`src/rtl/note_disp_pkg.sv`:
```
// Shared glyph table and decoder types for the note display encoder/decoder pair.
// Index into SEG_TABLE is {TOM, NOTAS}; patterns are {a,b,c,d,e,f,g}, active-high.
package note_disp_pkg;

   localparam int NOTE_W = 3;

   localparam logic [6:0] SEG_BLANK = 7'b0000000;

   // Upper-case glyphs for TOM=0, lower-case/alternate glyphs for TOM=1.
   localparam logic [6:0] SEG_TABLE [16] = '{
      7'b1001110,  // 0  C
      7'b0111101,  // 1  d
      7'b1001111,  // 2  E
      7'b1000111,  // 3  F
      7'b1011110,  // 4  G
      7'b1110111,  // 5  A
      7'b0011111,  // 6  b
      7'b0000001,  // 7  -
      7'b0001101,  // 8  c
      7'b0111110,  // 9  U
      7'b0001110,  // 10 L
      7'b1100111,  // 11 P
      7'b0000101,  // 12 r
      7'b0010101,  // 13 n
      7'b0011101,  // 14 o
      7'b0001000   // 15 _
   };

   typedef enum logic [1:0] {
      IDLE   = 2'd0,
      SETTLE = 2'd1,
      LOCKED = 2'd2
   } state_t;

endpackage

```
`src/rtl/seg_note_decoder_lookup.sv`:
```
// Combinational reverse lookup of a segment pattern into the glyph table.
// Lowest matching index wins.
module seg_lookup
   import note_disp_pkg::*;
(
   input  logic [6:0] seg,
   output logic       hit,
   output logic [3:0] idx
);

   always_comb begin
      hit = 1'b0;
      idx = 4'd0;
      for (int i = 15; i >= 0; i--) begin
         if (seg == SEG_TABLE[i]) begin
            hit = 1'b1;
            idx = 4'(i);
         end
      end
   end

endmodule

```
`src/rtl/seg_note_decoder.sv`:
```
// Debounces a 7-segment pattern and recovers {TOM, NOTAS} as valid/ready note events.
// Optional macro SEG_NOTE_DEC_REPEAT_EN enables auto-repeat of a held note.
module seg_note_decoder
   import note_disp_pkg::*;
#(
   parameter int STABLE_CYCLES = 4,
   parameter int REPEAT_CYCLES = 64
) (
   input  logic              clk,
   input  logic              rst_n,
   input  logic [6:0]        SEG_IN,
   input  logic              NOTE_READY,
   output logic              NOTE_VALID,
   output logic              TOM_OUT,
   output logic [NOTE_W-1:0] NOTAS_OUT,
   output logic              ERR,
   output logic              OVR
);

   localparam int CNT_W = (STABLE_CYCLES > 2) ? $clog2(STABLE_CYCLES) : 1;
   localparam logic [CNT_W-1:0] CNT_MAX = CNT_W'(STABLE_CYCLES - 1);

   state_t     state;
   logic [6:0] smp_p0;
   logic [6:0] last_p0;
   logic [CNT_W-1:0] cnt_p0;

   logic       changed;
   logic       accept;
   logic       hit;
   logic [3:0] idx;
   logic       new_ev;
   logic       miss;
   logic       ev;

   seg_lookup u_lookup (
      .seg (smp_p0),
      .hit (hit),
      .idx (idx)
   );

   assign changed = (SEG_IN != smp_p0);
   assign accept  = (state == SETTLE) && !changed && (cnt_p0 == CNT_MAX);
   assign new_ev  = accept && (smp_p0 != SEG_BLANK) && (smp_p0 != last_p0) && hit;
   assign miss    = accept && (smp_p0 != SEG_BLANK) && (smp_p0 != last_p0) && !hit;

`ifdef SEG_NOTE_DEC_REPEAT_EN
   localparam int REP_W = (REPEAT_CYCLES > 2) ? $clog2(REPEAT_CYCLES) : 1;
   localparam logic [REP_W-1:0] REP_MAX = REP_W'(REPEAT_CYCLES - 1);

   logic [REP_W-1:0] rcnt_p0;
   logic             rep_fire;

   assign rep_fire = (state == LOCKED) && !changed && hit && (rcnt_p0 == REP_MAX);
   assign ev       = new_ev || rep_fire;

   // Phase is anchored to the accept edge because SETTLE holds the counter at zero.
   always_ff @(posedge clk) begin
      if (!rst_n || state != LOCKED || changed) begin
         rcnt_p0 <= '0;
      end else if (hit) begin
         rcnt_p0 <= rep_fire ? '0 : rcnt_p0 + REP_W'(1);
      end
   end
`else
   assign ev = new_ev;
`endif

   // Stage p0: sample, stability count, debounce FSM
   always_ff @(posedge clk) begin
      if (!rst_n) begin
         state   <= IDLE;
         smp_p0  <= SEG_BLANK;
         last_p0 <= SEG_BLANK;
         cnt_p0  <= '0;
      end else begin
         smp_p0 <= SEG_IN;
         if (changed)                cnt_p0 <= '0;
         else if (cnt_p0 != CNT_MAX) cnt_p0 <= cnt_p0 + CNT_W'(1);
         case (state)
            IDLE:    if (changed) state <= SETTLE;
            SETTLE:  if (accept) begin
                        state   <= LOCKED;
                        last_p0 <= smp_p0;
                     end
            LOCKED:  if (changed) state <= SETTLE;
            default: state <= IDLE;
         endcase
      end
   end

   // Stage p1: event holding register and status flags
   always_ff @(posedge clk) begin
      if (!rst_n) begin
         NOTE_VALID <= 1'b0;
         TOM_OUT    <= 1'b0;
         NOTAS_OUT  <= '0;
         ERR        <= 1'b0;
         OVR        <= 1'b0;
      end else begin
         ERR <= miss;
         if (ev) begin
            if (!NOTE_VALID || NOTE_READY) begin
               NOTE_VALID <= 1'b1;
               TOM_OUT    <= idx[3];
               NOTAS_OUT  <= idx[NOTE_W-1:0];
            end else begin
               OVR <= 1'b1;
            end
         end else if (NOTE_VALID && NOTE_READY) begin
            NOTE_VALID <= 1'b0;
         end
      end
   end

endmodule

```
`config.mk`:
```
export PLATFORM = ihp-sg13g2
export DESIGN_NAME = seg_note_decoder
export DESIGN_NICKNAME = d
export VERILOG_FILES = /design/src/rtl/note_disp_pkg.sv /design/src/rtl/seg_note_decoder_lookup.sv /design/src/rtl/seg_note_decoder.sv
export SDC_FILE = /design/constraint.sdc
export NUM_CORES = 1
export LEC_CHECK = 0
export ABC_CLOCK_PERIOD_IN_PS = 1500
export CORE_AREA = 24 24 99 102
export DETAILED_ROUTE_END_ITERATION = 10
export DIE_AREA = 0 0 123 126
export DONT_BUFFER_PORTS = 1
export PLACE_DENSITY = 0.67
export SYNTH_ARGS = -nofsm -noshare
export SYNTH_HDL_FRONTEND = slang
export SYNTH_SLANG_ARGS = --single-unit
```
`constraint.sdc`:
```
create_clock -name clk -period 1.5 [get_ports clk]
set_input_delay 0.15 -clock clk [delete_from_list [all_inputs] [get_ports clk]]
set_output_delay 0.15 -clock clk [all_outputs]
set_load 0.005 [all_outputs]
```
`ihp-sg13g2_excerpts/config.mk`:
```
# Some lines of ihp-sg13g2/config.mk
# The design's config.mk overrides what is set with ?=.
export DONT_USE_CELLS += \
sg13g2_lgcp_1 \
sg13g2_sighold \
sg13g2_slgcp_1 \
sg13g2_dfrbp_2
export MIN_ROUTING_LAYER    ?= Metal2
export MAX_ROUTING_LAYER    ?= Metal5
```
`ihp-sg13g2_excerpts/tech.lef`:
```
# Some lines of ihp-sg13g2/lef/sg13g2_tech.lef
LAYER Metal2
  TYPE ROUTING ;
  DIRECTION VERTICAL ;
  PITCH 0.48 ;
  WIDTH 0.20 ;
END Metal2
LAYER Metal3
  TYPE ROUTING ;
  DIRECTION HORIZONTAL ;
  PITCH 0.42 ;
  WIDTH 0.20 ;
END Metal3
LAYER Metal4
  TYPE ROUTING ;
  DIRECTION VERTICAL ;
  PITCH 0.48 ;
  WIDTH 0.20 ;
END Metal4
LAYER Metal5
  TYPE ROUTING ;
  DIRECTION HORIZONTAL ;
  PITCH 0.42 ;
  WIDTH 0.20 ;
END Metal5
# Some lines of ihp-sg13g2/lef/sg13g2_stdcell.lef
SITE CoreSite
  CLASS CORE ;
  SIZE 0.48 BY 3.78 ;
END CoreSite
```
`ihp-sg13g2_excerpts/setRC.tcl`:
```
# Some lines of ihp-sg13g2/setRC.tcl
# kohm/um and pF/um, for estimates until the routed wires are extracted.
set_layer_rc -layer Metal2 -resistance 2.53519E-03 -capacitance 1.69121E-04
set_layer_rc -layer Metal3 -resistance 1.54329E-03 -capacitance 1.82832E-04
set_layer_rc -layer Metal4 -resistance 6.31424E-04 -capacitance 1.66454E-04
set_layer_rc -layer Metal5 -resistance 6.84051E-04 -capacitance 8.57431E-05
set_wire_rc -signal -resistance 2.07259E-03 -capacitance 1.73072E-04
set_wire_rc -clock -resistance 2.48603E-03 -capacitance 1.44812E-04
```
`ihp-sg13g2_excerpts/cells.lib`:
```
/* An excerpt, not the whole library; the values are those that the flow read. Cells: for some kinds
   of gate, the type with the most total area after synthesis of run 1. It also covers part of the
   worst setup path after layout of run 1. Delay tables are given for some arcs of that path, cut to
   the rows and columns near its slews and loads. Of an arc's conditions, only those that set its
   delay on the path are kept. Other cells, attributes and tables are omitted. */
/* ihp-sg13g2/lib/sg13g2_stdcell_typ_1p20V_25C.lib */
library (sg13g2_stdcell_typ_1p20V_25C) {
  delay_model : table_lookup;
  capacitive_load_unit (1,pf);
  leakage_power_unit : "1pW";
  time_unit : "1ns";
  voltage_unit : "1V";
  nom_temperature : 25;
  nom_voltage : 1.2;
  operating_conditions (sg13g2_stdcell_typ_1p20V_25C) {
    process : 1;
    temperature : 25;
    voltage : 1.2;
  }
  lu_table_template (TIMING_DELAY_7x7ds1) {
    variable_1 : input_net_transition;
    variable_2 : total_output_net_capacitance;
  }
  cell (sg13g2_a21oi_1) {
    area : 9.072;
    cell_leakage_power : 114.477;
    pin (Y) {
      direction : "output";
      function : "!((A1*A2)+B1)";
    }
    pin (A1) {
      direction : "input";
      capacitance : 0.00301392;
    }
    pin (A2) {
      direction : "input";
      capacitance : 0.00304949;
    }
    pin (B1) {
      direction : "input";
      capacitance : 0.00287829;
    }
  }
  cell (sg13g2_a221oi_1) {
    area : 14.5152;
    pin (Y) {
      direction : "output";
      function : "!((A1*A2)+(B1*B2)+C1)";
      timing () {
        related_pin : "A2";
        timing_sense : negative_unate;
        timing_type : combinational;
        when : "(A1 * B1 * !B2 * !C1)";
        cell_rise (TIMING_DELAY_7x7ds1) {
          index_1 ("0.0186, 0.0966, 0.174");
          index_2 ("0.001, 0.0234, 0.039");
          values ( \
            "0.118621, 0.318279, 0.455509", \
            "0.148888, 0.349803, 0.48724", \
            "0.16945, 0.373222, 0.510878" \
          );
        }
      }
    }
    pin (A1) {
      direction : "input";
      capacitance : 0.00296655;
    }
    pin (A2) {
      direction : "input";
      capacitance : 0.00300247;
    }
    pin (B1) {
      direction : "input";
      capacitance : 0.00292453;
    }
    pin (B2) {
      direction : "input";
      capacitance : 0.00302059;
    }
    pin (C1) {
      direction : "input";
      capacitance : 0.0028559;
    }
  }
  cell (sg13g2_and2_1) {
    area : 9.072;
    cell_leakage_power : 137.61;
    pin (X) {
      direction : "output";
      function : "(A*B)";
    }
    pin (A) {
      direction : "input";
      capacitance : 0.00254256;
    }
    pin (B) {
      direction : "input";
      capacitance : 0.00253612;
    }
  }
  cell (sg13g2_buf_4) {
    area : 14.5152;
    pin (X) {
      direction : "output";
      function : "A";
      timing () {
        related_pin : "A";
        timing_sense : positive_unate;
        timing_type : combinational;
        cell_rise (TIMING_DELAY_7x7ds1) {
          index_1 ("0.0186, 0.0966");
          index_2 ("0.001, 0.0936, 0.156");
          values ( \
            "0.0708627, 0.146472, 0.190494", \
            "0.112562, 0.189354, 0.233147" \
          );
        }
      }
    }
    pin (A) {
      direction : "input";
      capacitance : 0.00370215;
    }
  }
  cell (sg13g2_dfrbpq_1) {
    area : 48.9888;
    cell_leakage_power : 510.516;
    pin (Q) {
      direction : "output";
      function : "IQ";
      timing () {
        related_pin : "CLK";
        timing_sense : non_unate;
        timing_type : rising_edge;
        cell_rise (TIMING_DELAY_7x7ds1) {
          index_1 ("0.0186, 0.0966");
          index_2 ("0.001, 0.0234, 0.039");
          values ( \
            "0.156312, 0.221556, 0.264872", \
            "0.193883, 0.259702, 0.303134" \
          );
        }
      }
    }
    pin (CLK) {
      direction : "input";
      capacitance : 0.00276968;
    }
    pin (D) {
      direction : "input";
      capacitance : 0.00141962;
    }
    pin (RESET_B) {
      direction : "input";
      capacitance : 0.00508666;
    }
    ff (IQ,IQN) {
      clear : "RESET_B'";
      clocked_on : "CLK";
      next_state : "D";
    }
  }
  cell (sg13g2_mux2_1) {
    area : 18.144;
    pin (X) {
      direction : "output";
      function : "(!S*A0)+(S*A1)";
      timing () {
        related_pin : "S";
        timing_sense : negative_unate;
        timing_type : combinational;
        when : "(A0 * !A1)";
        cell_fall (TIMING_DELAY_7x7ds1) {
          index_1 ("0.0186, 0.0966");
          index_2 ("0.001, 0.0234");
          values ( \
            "0.138607, 0.204684", \
            "0.171992, 0.237997" \
          );
        }
      }
    }
    pin (A0) {
      direction : "input";
      capacitance : 0.00278055;
    }
    pin (A1) {
      direction : "input";
      capacitance : 0.00288461;
    }
    pin (S) {
      direction : "input";
      capacitance : 0.00505031;
    }
  }
  cell (sg13g2_nand3_1) {
    area : 9.072;
    pin (Y) {
      direction : "output";
      function : "!(A*B*C)";
      timing () {
        related_pin : "A";
        timing_sense : negative_unate;
        timing_type : combinational;
        cell_rise (TIMING_DELAY_7x7ds1) {
          index_1 ("0.0966, 0.174");
          index_2 ("0.001, 0.0234");
          values ( \
            "0.0492942, 0.132368", \
            "0.0610425, 0.166523" \
          );
        }
      }
    }
    pin (A) {
      direction : "input";
      capacitance : 0.00287977;
    }
    pin (B) {
      direction : "input";
      capacitance : 0.00300949;
    }
    pin (C) {
      direction : "input";
      capacitance : 0.00297917;
    }
  }
  cell (sg13g2_nor2b_1) {
    area : 9.072;
    pin (Y) {
      direction : "output";
      function : "!(A+!B_N)";
      timing () {
        related_pin : "A";
        timing_sense : negative_unate;
        timing_type : combinational;
        cell_fall (TIMING_DELAY_7x7ds1) {
          index_1 ("0.0966, 0.174, 0.3294");
          index_2 ("0.001, 0.0234, 0.039");
          values ( \
            "0.0430792, 0.119788, 0.157283", \
            "0.0544813, 0.15415, 0.198173", \
            "0.0687593, 0.205549, 0.262289" \
          );
        }
      }
    }
    pin (A) {
      direction : "input";
      capacitance : 0.00292348;
    }
    pin (B_N) {
      direction : "input";
      capacitance : 0.00226593;
    }
  }
  cell (sg13g2_xor2_1) {
    area : 14.5152;
    cell_leakage_power : 184.817;
    pin (X) {
      direction : "output";
      function : "(A^B)";
    }
    pin (A) {
      direction : "input";
      capacitance : 0.00574527;
    }
    pin (B) {
      direction : "input";
      capacitance : 0.00513561;
    }
  }
}
```
* After elaboration in Yosys (flattened, before gate mapping)
Index checks and enable logic that the tools add are counted.
Storage, ports and cells: memories kept 0, bits in writable memories 0, latch bits 0, register bits after elaboration 25, bits of input ports 10, memory bits (read-only) 0
Cells by class: divide/modulo/power cells 0, add/sub/neg operators 1, reductions and logical operators 21, bitwise operators 2, multipliers 0, shift-type cells 0, equality and inequality tests 25, order comparisons 0, muxes and demuxes 38
Operators by type and width (count):
- 4-bit 2-to-1 mux | 16
- 7-bit equality test, second input constant | 6
- 7-bit by 4-bit equality test with 1-bit output, second input constant | 3
- 7-bit by 5-bit equality test with 1-bit output, second input constant | 3
- 1-bit 2-to-1 mux | 19
- 7-bit by 6-bit equality test with 1-bit output, second input constant | 2
- 7-bit != test | 2
- 2-bit AND reduction | 5
- 7-bit by 1-bit equality test with 1-bit output, second input constant | 1
- 7-bit by 3-bit equality test with 1-bit output, second input constant | 1
- 1-bit logical AND | 7
- 7-bit nonzero test | 1
- 2-bit equality test, second input constant | 2
- 2-bit 2-to-1 mux | 2
- 2-bit by 1-bit != test with 1-bit output, second input constant | 2
- 2-bit != test, second input constant | 2
- 2-bit one-hot mux with 2 select lines | 1
- 2-bit OR reduction | 2
- 1-bit logical NOT | 3
- 2-bit by 1-bit adder with 2-bit output, second input constant | 1
- 2-bit by 1-bit equality test with 1-bit output, second input constant | 1
- 2-bit logical NOT | 1
- 1-bit NOT | 2
- 2-bit nonzero test | 1
- 1-bit logical OR | 1

* Logic depth before layout (Yosys ltp)
Gate-level depths: netlist of run 1.
depth in word-level cells 20, depth in mapped cells 8, depth with buffers taken out 6

* By module
Synthesis of run 1 repeated with hierarchy kept, for this count alone.
Second synthesis, totals: cell total of the unflattened synthesis 183, area, all modules 2917.5 µm²
Modules (own cells, without submodules):
- seg_note_decoder | seq. area each 1224.7 µm², instances 1, cells each 120, area an instance 2175.5 µm²
- seg_lookup | seq. area each 0.0 µm², instances 1, cells each 63, area an instance 742.1 µm²

* Worst setup path before layout of run 1
OpenSTA, ideal clock, no wires.
path type reg2reg, start point register smp_p0[0], end point register NOTAS_OUT[0], arrival 1.129 ns, cell stages (with the launch flop) 8, library setup time 0.118 ns, slack 0.254 ns, required time 1.382 ns, path through dfrbpq_1 -> buf_8 -> xor2_1 -> nor4_2 -> nand4_1 -> nor2b_1 -> nand3_1 -> mux2_1
On the way: cells in the longest elaborated chain, start to end 19, elaborated cells on any way between the ends 58
Ends and longest elaborated chain:
- start: declaration | RTL line seg_note_decoder.sv:24 | logic [6:0] smp_p0;
- start signal: assignment | RTL line seg_note_decoder.sv:73 | smp_p0 <= SEG_BLANK;
- start signal: assignment | RTL line seg_note_decoder.sv:77 | smp_p0 <= SEG_IN;
- 7-bit by 4-bit equality test with 1-bit output | RTL line seg_note_decoder_lookup.sv:15 | if (seg == SEG_TABLE[i]) begin
- 1-bit 2-to-1 mux (16 in series) | RTL line seg_note_decoder_lookup.sv:15
- 1-bit logical AND | RTL line seg_note_decoder.sv:44 | assign new_ev = accept && (smp_p0 != SEG_BLANK) && (smp_p0 != last_p0) && hit;
- 2-bit AND reduction (no line)
- end signal: assignment | RTL line seg_note_decoder.sv:106 | NOTAS_OUT <= idx[NOTE_W-1:0];
- end: declaration | RTL line seg_note_decoder.sv:15 | output logic [NOTE_W-1:0] NOTAS_OUT,
Several ways; a longest one is shown, not always the timed one. A chain may end at the register's enable or synchronous reset.

* Worst setup path in the final report of run 1
start point register smp_p0[4], end point register NOTAS_OUT[1]
Same word-level chain as after synthesis.

* Cells and area after synthesis of run 1, for the excerpt's cell types
Cells by type:
- dfrbpq_1 | count 25, area of all instances 1224.7 µm²
- xor2_1 | count 13, area of all instances 188.7 µm²
- and2_1 | count 15, area of all instances 136.1 µm²
- a21oi_1 | count 14, area of all instances 127.0 µm²
- mux2_1 | count 4, area of all instances 72.6 µm²
- nand3_1 | count 7, area of all instances 63.5 µm²
- nor2b_1 | count 6, area of all instances 54.4 µm²
- a221oi_1 | count 3, area of all instances 43.5 µm²
- buf_4 | count 1, area of all instances 14.5 µm²
- types not in the excerpt (21) | count 84, area of all instances 823.6 µm²
- total | count 172, area of all instances 2748.7 µm²

* Slew, load and delay along the final worst setup path of run 1
Loads are pin plus wire capacitance. Wire resistance can move a delay away from a plain table lookup.
Start of the path: path type reg2reg, clock arrival at the launching flip-flop 0.1906 ns
Arcs:
- dfrbpq_1 | pins CLK->Q, edges rise->rise, wire delay to the input 0.0000 ns, input slew 0.0448 ns, fanout 6, output load 0.0372 pF, cell delay 0.2721 ns
- buf_1 | pins A->X, edges rise->rise, wire delay to the input 0.0008 ns, input slew 0.1558 ns, fanout 6, output load 0.0259 pF, cell delay 0.1727 ns
- nor2b_1 | pins A->Y, edges rise->fall, wire delay to the input 0.0001 ns, input slew 0.1123 ns, fanout 2, output load 0.0089 pF, cell delay 0.0740 ns
- a221oi_1 | pins A2->Y, edges fall->rise, wire delay to the input 0.0001 ns, input slew 0.0506 ns, fanout 2, output load 0.0129 pF, cell delay 0.2373 ns
- nand4_1 | pins C->Y, edges rise->fall, wire delay to the input 0.0003 ns, input slew 0.2206 ns, fanout 2, output load 0.0069 pF, cell delay 0.1824 ns
- nand3_1 | pins A->Y, edges fall->rise, wire delay to the input 0.0001 ns, input slew 0.1236 ns, fanout 1, output load 0.0045 pF, cell delay 0.0674 ns
- buf_4 | pins A->X, edges rise->rise, wire delay to the input 0.0000 ns, input slew 0.0515 ns, fanout 4, output load 0.0249 pF, cell delay 0.1080 ns
- mux2_1 | pins S->X, edges rise->fall, wire delay to the input 0.0002 ns, input slew 0.0415 ns, fanout 1, output load 0.0043 pF, cell delay 0.1580 ns
At the end point: arrival 1.4643 ns, required time 1.5788 ns, slack 0.1146 ns

==> summary.txt, run 1 <==
Floorplanning
  – Die X: 123 um
  – IO Count: 17
  – Initial Utilization: 0.511
  – Die Y: 126 um
  – Tap cells: 0
  – Std cell rows: 19
  – Die ar.: 15500 sq um
  – Core region area: 5380 sq um

Yosys
  – YS warnings: 1
  – Leading area contributor after synthesis: dfrbpq_1
  – Share of the synthesized area in the top cell type: 0.446
  – Cells after Synth: 172
  – Most used DFF post-synth: dfrbpq_1
  – Mean post-synth cell area: 16.0 sq um
  – Area contributors post-synth: dfrbpq_1 (45%), xor2_1 (6.9%), and2_1 (5.0%)
  – Cell Area, Synth: 2750 sq um
  – Synth unique cells: 30
  – Sequential element share of the synthesized area: 0.446
  – Synth Register Bits: 25

Clock tree
  – Clock root buffer: buf_4
  – CTS tree: built
  – Hold_buf cts: 0
  – Clk sinks: 25
  – Skew-Pair Late Insertion Delay: 0.19 ns
  – CTS clk-pin slew, worst paths: 0.05 ns
  – Htree depth: 2
  – Max Root-Sink Buffers: 2
  – TritonCTS Buffers: 5

Global route
  – Total congestion overflow: 0
  – GRT Util Overall: 0.0437
  – Initial antenna violation count: 0
  – Largest net degree at the start of global routing: 17
  – Vias in the first global route: 1277
  – First-pass GRT wire length: 7800 um

Power
  – Static leakage: 0.160 uW
  – Power Total: 1270 uW
  – Maximum vdd ir drop: 7.88 mV
  – Power Density: 425 nW/um^2

Detailed routing
  – Per-cell routed wire length: 22.2 um
  – Total Wirelength: 4590 um
  – Vias: 1232
  – DRC viols: 0
  – Vias per cell: 5.95
  – First-pass iteration count of the detailed router: 4
  – Final ANT Viol Nets: 0
  – DR iter-0 viols: 77

Layout
  – Final std cells w/o fill: 207
  – Share of post-route cells with drive strength above 1: 0.0580
  – Area Overhead vs Synth: 9.04%
  – Final Util: 0.557
  – # fillers: 301
  – Ant diodes: 0
  – Final #Nets: 216

Timing
  – Setup repair after global routing missed its margin: no
  – Worst-margin pin slew: 0.221 ns
  – Fin Setup TNS: 0 ns
  – Fmax: 722 MHz
  – Max-fanout violation count: 0
  – Final-report max-slew violation count: 0
  – Rel. slew slack: 0.912
  – Final Hold Violating Endpoints: 0
  – Final worst setup slack: 0.115 ns
  – Clock Skew: 0.00159 ns
  – Final critical-path share of the clock period: 0.924
  – Final min period: 1.39 ns
  – Final setup vio count: 0

Run status
  – Status: finished, final reports clean

Worst setup path
  – Worst stage delay on the critical path: 0.27 ns
  – Maximum fanout along the worst path: 6
  – Top delay family on crit path: simple AND/OR/NAND/NOR gates
  – Worst path slowest cell: dfrbpq_1
  – Crit Path Category: flop to flop
  – WP depth: 7
  – Buffers & Inverters on Critical Path: 2
  – Worst EP required: 1.58 ns
  – Worst Setup Start Kind: flop
  – Setup crit end kind: flop
  – Worst EP arrival: 1.46 ns
  – Cells along the critical path: buf_1, nor2b_1, a221oi_1, nand4_1, nand3_1, buf_4, mux2_1
  – R2R depth: 7

Place
  – Pre-CTS WS: 0.108 ns
  – Placer Congestion: 0.497
  – Placed wire-length estimate: 3700 um
  – Cells after DPL: 198
  – # port buffers: 0

Min path
  – HP Class: primary input to flop
  – Worst hold path stage count: 2

Job
  – Max-cap viol count: 0
-- state kept, by name, summed over array words and instances, names as in the netlist, 2 cells and up --
register,cells
last_p0,7
smp_p0,7
NOTAS_OUT,3
cnt_p0,2
state,2
-- kinds of logic after synthesis --
logic type | after synthesis | share of synthesized area
AND/OR/NAND/NOR | 84 | 0.293
flip-flops | 25 | 0.446
AO/OA/AOI/OAI | 22 | 0.0805
buffers and inverters | 19 | 0.0620
XOR/XNOR | 17 | 0.0898
multiplexers | 4 | 0.0264
other | 1 | 0.00264
-- per-layer routing --
layer,share of wire,track usage,wire length (um)
Metal2,0.57,0.121,2630
Metal4,0.039,0,177
Metal5,0,0,0
Metal3,0.39,0.0618,1780
-- report_power, final --
| part | internal, uW | switching (uW) |
|---|---|---|
| Combinational | 33.5 | 47.5 |
| Sequential | 909 | 12.4 |
| Clock | 129 | 141 |
| Total | 1070 | 201 |
-- metrics by stage --
stage	hold slack, ns	area, sq um
after floorplan	0.237	2920
after global placement	0.238	2890
after detailed placement	0.238	2890
after CTS	0.0280	2980
after global routing	0.0204	3000
final	0.0373	3000
-- layout by cell type (no fill, tap or decap), types with 6 or more instances in the layout --
cell type | Yosys | final
a21oi_1 | 14 | 14
and2_1 | 15 | 15
buf_1 | 4 | 12
buf_4 | 1 | 6
dfrbpq_1 | 25 | 24
inv_1 | 8 | 11
nand2_1 | 17 | 17
nand3_1 | 7 | 7
nor2_1 | 7 | 7
nor2b_1 | 6 | 6
nor4_1 | 7 | 7
tiehi | 1 | 25
xor2_1 | 13 | 13
-- area by class of cell --
type,count,area [sq um],share of cell area
multi-input combinational,127,1350,0.449
sequential,25,1230,0.409
tie,25,181,0.0605
timing repair buffer,14,111,0.0369
clock buffer,5,72.6,0.0242
inverter,8,43.5,0.0145
clock inverter,3,16.3,0.00545
-- synthesized netlist by cell type, drive strengths merged (4+ instances only) --
cell / count
or2: 4
nand2b: 4
nor2: 7
and2: 15
nor2b: 6
nand2: 17
mux2: 4
nor3: 6
xor2: 13
xnor2: 4
dfrbpq: 25
nand3: 7
inv: 8
a21oi: 14
nor4: 9
buf: 11
-- worst paths after layout --
check,start,slack [ns],endpoint
min reg2reg,cnt_p0[0]$_SDFFE_PP0P_,0.29,cnt_p0[0]$_SDFFE_PP0P_
max,smp_p0[4]$_SDFF_PN0_,0.11,NOTAS_OUT[1]$_SDFFE_PN0P_
min,rst_n,0.04,ERR$_SDFF_PN0_
max reg2reg,smp_p0[4]$_SDFF_PN0_,0.11,NOTAS_OUT[1]$_SDFFE_PN0P_
-- what timing repair did --
item	in CTS	in global routing
resized for setup	0	1
setup buffers	0	1
endpoints found under the setup margin	0	5
No activity file was read; power rests on OpenSTA's default activity.
==> inputs of run 2 (changes only) <==
Settings changed: CORE_AREA 24 24 99 102 to 24 24 93 96, DIE_AREA 0 0 123 126 to 0 0 117 120, PLACE_DENSITY 0.67 to 0.77.
==> run 2 against run 1 <==
Against the previous run: fmax up 2.8%; final cell count up 4.3%; register-to-register slack better by 0.04 ns; die area down 9.4%; sequential cell count unchanged; power down 4.0%; hold slack worse by 0.021 ns; sequential share of layout area down 1.4 points; sequential power down 1%; clock skew up 0.0056 ns; routed wire length down 2.1%.
==> summary.txt, run 2 (synthesis gave the netlist of run 1 again) <==
Run status
  – Status: finished, final reports clean

Layout
  – Final #Nets: 225
  – Most frequent cells in the layout: dfrbpq_1 (25), tiehi (25), nand2_1 (16)
  – Area Overhead vs Synth: 12.8%
  – Largest registers: last_p0 x7, smp_p0 x7, NOTAS_OUT x3
  – Final Util: 0.664
  – Ant diodes: 0
  – Design area: 3100 sq um
  – # fillers: 243
  – Share of post-route cells with drive strength above 1: 0.0556

Floorplanning
  – Initial Utilization: 0.589
  – Die ar.: 14000 sq um
  – Die X: 117 um
  – Tap cells: 0
  – IO Count: 17
  – Std cell rows: 18
  – Die Y: 120 um
  – Core region area: 4670 sq um

Timing
  – Final min period: 1.35 ns
  – Fin Setup TNS: 0 ns
  – Setup repair after global routing missed its margin: no
  – Final setup vio count: 0
  – Final Hold Violating Endpoints: 0
  – Worst hold margin: 0.0162 ns
  – Fmax: 742 MHz
  – Max-fanout violation count: 0
  – Rel. slew slack: 0.922
  – Clock Skew: 0.00721 ns
  – Worst-margin pin slew: 0.194 ns
  – Final critical-path share of the clock period: 0.898
  – Final-report max-slew violation count: 0

Global route
  – Initial antenna violation count: 0
  – GRT Util Overall: 0.0482
  – First-pass GRT wire length: 7550 um
  – Total congestion overflow: 0
  – Vias in the first global route: 1293
  – Largest net degree at the start of global routing: 17

Power
  – Clock power frac: 0.175
  – Static leakage: 0.109 uW
  – Comb power frac: 0.080
  – Net Switching: 204 uW
  – Power Total: 1220 uW
  – Internal power: 1020 uW
  – Switching Fraction: 0.167
  – Part of the power in registers: 0.746
  – Power Density: 394 nW/um^2
  – Maximum vdd ir drop: 4.51 mV

Detailed routing
  – DRC viols: 0
  – Final ANT Viol Nets: 0
  – First-pass iteration count of the detailed router: 4
  – DR iter-0 viols: 117
  – Total Wirelength: 4490 um
  – Vias: 1303
  – Vias per cell: 6.03
  – Per-cell routed wire length: 20.8 um

Worst setup path
  – Worst EP required: 1.59 ns
  – Crit Path Category: flop to flop
  – Setup crit end kind: flop
  – Worst Setup Start Kind: flop
  – Maximum fanout along the worst path: 7
  – Worst EP arrival: 1.44 ns

Job
  – Max-cap viol count: 0

Min path
  – HP Class: primary input to flop

Clock tree
  – Skew-Pair Late Insertion Delay: 0.21 ns
  – Htree depth: 2
  – Clock root buffer: buf_2
  – Clk sinks: 25
  – TritonCTS Buffers: 5
  – CTS clk-pin slew, worst paths: 0.08 ns
  – Max Root-Sink Buffers: 2
  – CTS tree: built

Place
  – Placer Congestion: 0.506
  – # port buffers: 0
  – Area after DPL: 2910 sq um
  – Placed wire-length estimate: 3610 um
-- run 2: changes by cell type in the layout (fill, tap and decap cells not counted), moves of 2 or more --
cell           before  now
buf_1              12   14
buf_2               1    6
dlygate4sd3_1       0    7
buf_4               6    1
-- run 2: layout make-up --
type / instances / area (sq um) / share of cell area
flip-flops and latches: 25 / 1220 / 0.395
repair buffers: 23 / 240 / 0.0772
tie cells: 25 / 181 / 0.0585
multi-input cells: 127 / 1350 / 0.435
inverters: 8 / 43.5 / 0.0140
clock buffers: 5 / 45.4 / 0.0146
clock inverters: 3 / 16.3 / 0.00527
-- run 2: path summary, 6_finish.rpt --
path / cells after the start / start / end / slack, ns
hold / removal: 2 / rst_n / ERR$_SDFF_PN0_ / 0.02
setup / recovery: 7 / smp_p0[1]$_SDFF_PN0_ / last_p0[4]$_SDFFE_PN0P_ / 0.15
setup reg to reg: 7 / smp_p0[1]$_SDFF_PN0_ / last_p0[4]$_SDFFE_PN0P_ / 0.15
hold reg to reg: 1 / cnt_p0[0]$_SDFFE_PP0P_ / cnt_p0[0]$_SDFFE_PP0P_ / 0.30
-- run 2: critical path, cell delays in order (launching register included) --
cell and delay (ns):
dfrbpq_1 0.24, xor2_1 0.13, nor4_2 0.21, nand4_1 0.17, buf_1 0.15, buf_1 0.14, or2_1 0.13, a21oi_1 0.07
-- run 2: metal layers --
metal   vias to the layer above  global-route usage  wire length [um]  share of wire
Metal2                      572               0.127              2350           0.52
Metal4                        3             0.00375               332          0.074
Metal5                        -                   0                26         0.0058
Metal1                      665                   -                 -              -
Metal3                       63              0.0701              1780           0.40
-- run 2: stage by stage --
stage / cells / setup slack [ns]
after floorplan: 196 / 0.254
after global placement: 200 / 0.174
after detailed placement: 200 / 0.108
after CTS: 208 / 0.0767
after global routing: 216 / 0.00968
final: 216 / 0.153
-- run 2: power by group through the flow --
stage	combinational [uW]	clock, uW	sequential [uW]
global route	109	256	908
detailed placement	84.0	0	930
global placement	82.3	0	930
CTS	84.5	223	910
finish	97.4	214	911
floorplan	79.7	0	924
-- run 2: what timing repair did --
action                     in CTS  in global routing
hold endpoints to repair        0                  7
setup buffers                   0                  1
hold buffers                    0                  7
setup endpoints to repair       0                  5
gates resized for setup         0                  1
==> inputs of run 3 (changes only) <==
Settings changed: CORE_AREA 24 24 93 96 to 18 18 87 90, DIE_AREA 0 0 117 120 to 0 0 105 108, HOLD_SLACK_MARGIN from default to 0.06.
==> run 3 against run 2 <==
Against the previous run: clock-buffer cell count unchanged; routed wire length up 7.5%; global-route usage up 1.5 points; largest cell class unchanged; largest power group unchanged.
==> summary.txt, run 3 (synthesis gave the netlist of run 1 again) <==
Power
  – Static leakage: 0.110 uW
  – Net Switching: 210 uW
  – Switching Fraction: 0.171
  – Internal power: 1020 uW
  – Comb power frac: 0.083
  – Part of the power in registers: 0.742
  – Clock power frac: 0.175
  – Maximum vdd ir drop: 2.69 mV
  – Power Density: 393 nW/um^2

Clock tree
  – Clock root buffer: buf_2
  – TritonCTS Buffers: 5
  – CTS clk-pin slew, worst paths: 0.08 ns
  – Clk sinks: 25
  – Htree depth: 2
  – CTS tree: built
  – Skew-Pair Late Insertion Delay: 0.21 ns
  – Max Root-Sink Buffers: 2

Worst setup path
  – Crit Path Category: flop to flop
  – Setup crit end kind: flop
  – Worst EP arrival: 1.49 ns
  – Worst Setup Start Kind: flop
  – Worst EP required: 1.60 ns
  – Maximum fanout along the worst path: 8

Layout
  – Final Util: 0.671
  – Design area: 3140 sq um
  – Ant diodes: 0
  – Share of post-route cells with drive strength above 1: 0.0599
  – Final #Nets: 226
  – Area Overhead vs Synth: 14.1%
  – Largest registers: last_p0 x7, smp_p0 x7, NOTAS_OUT x3
  – Most frequent cells in the layout: tiehi (25), dfrbpq_1 (23), nand2_1 (17)
  – Commonest non-fill, non-tap cell in the layout: tiehi

Detailed routing
  – DRC viols: 0
  – Vias: 1310
  – Final ANT Viol Nets: 0
  – Vias per cell: 6.04
  – Total Wirelength: 4830 um
  – First-pass iteration count of the detailed router: 4
  – Per-cell routed wire length: 22.2 um
  – DR iter-0 viols: 224

Floorplanning
  – Die X: 105 um
  – Initial Utilization: 0.589
  – Tap cells: 0
  – Die ar.: 11300 sq um
  – Die Y: 108 um
  – Core region area: 4670 sq um
  – Std cell rows: 18
  – IO Count: 17

Timing
  – Final setup vio count: 0
  – Final critical-path share of the clock period: 0.929
  – Worst-margin pin slew: 0.195 ns
  – Final worst setup slack: 0.107 ns
  – Fin Setup TNS: 0 ns
  – Max-fanout violation count: 0
  – Final Hold Violating Endpoints: 0
  – Clock Skew: 0.00864 ns
  – Rel. slew slack: 0.922
  – Final min period: 1.39 ns
  – Setup repair after global routing missed its margin: no
  – Final-report max-slew violation count: 0
  – Fmax: 718 MHz

Global route
  – GRT Util Overall: 0.0627
  – Total congestion overflow: 0
  – Initial antenna violation count: 0
  – First-pass GRT wire length: 7880 um
  – Largest net degree at the start of global routing: 11
  – Vias in the first global route: 1278

Place
  – # port buffers: 0
  – Placer Congestion: 0.475
  – Area after DPL: 2890 sq um
  – Pre-CTS WS: 0.0927 ns
  – Placed wire-length estimate: 3610 um

Min path
  – HP Class: primary input to flop

Job
  – Max-cap viol count: 0

Run status
  – Status: finished, final reports clean
run 3: cell types whose count changed in the layout (fill, tap and decap cells not counted), sizes merged:
cell,change
buf,-2
dlygate4sd3,+3
run 3: power groups by stage:
| stage | Combinational [uW] | Sequential, uW | Clock, uW |
|---|---|---|---|
| final | 102 | 915 | 216 |
| after global routing | 112 | 913 | 246 |
| after CTS | 98.3 | 913 | 223 |
| after detailed placement | 79.7 | 933 | 0 |
| after global placement | 76.7 | 933 | 0 |
| after floorplan | 79.7 | 924 | 0 |
run 3: routing by layer:
metal	track usage	wire, um	up-vias	share of wire
Metal5	0	28	-	0.0058
Metal4	0.00329	280	3	0.058
Metal3	0.0865	1850	55	0.38
Metal2	0.170	2670	586	0.55
Metal1	-	-	666	-
run 3: worst paths after layout:
path         slack, ns                  from                       to  cells past startpoint
max               0.11  smp_p0[1]$_SDFF_PN0_     TOM_OUT$_SDFFE_PN0P_                      7
max reg2reg       0.11  smp_p0[1]$_SDFF_PN0_     TOM_OUT$_SDFFE_PN0P_                      7
min reg2reg       0.31      OVR$_SDFFE_PN0P_         OVR$_SDFFE_PN0P_                      2
min                0.1            NOTE_READY  NOTE_VALID$_SDFFE_PN0P_                      2
run 3: worst max-delay path, stage by stage (launching register included):
cell and delay, ns:
dfrbpq_1 0.29, buf_1 0.20, nor4_1 0.09, nor4_1 0.16, nand4_1 0.18, nand3_1 0.09, buf_4 0.11, mux2_1 0.15
run 3: layout make-up:
type                    instances  area, sq um
flip-flops and latches         25         1230
repair buffers                 24          274
tie cells                      25          181
clock buffers                   5         45.4
clock inverters                 3         16.3
inverters                       8         43.5
fillers                       232         1530
multi-input cells             127         1350
run 3: what timing repair did:
| item | 4_1_cts | 5_1_grt |
|---|---|---|
| endpoints found under the setup margin | 0 | 5 |
| endpoints found under the hold margin | 10 | 0 |
| hold buffers | 10 | 0 |
| resized for setup | 0 | 2 |
| setup buffers | 0 | 1 |
run 3: through the flow:
stage / hold slack, ns / total power, uW / cells
2_1_floorplan: 0.237 / 1000 / 196
3_3_place_gp: 0.239 / 1010 / 198
3_5_place_dp: 0.239 / 1010 / 198
4_1_cts: 0.0894 / 1230 / 216
5_1_grt: 0.0932 / 1270 / 217
6_report: 0.0991 / 1230 / 217
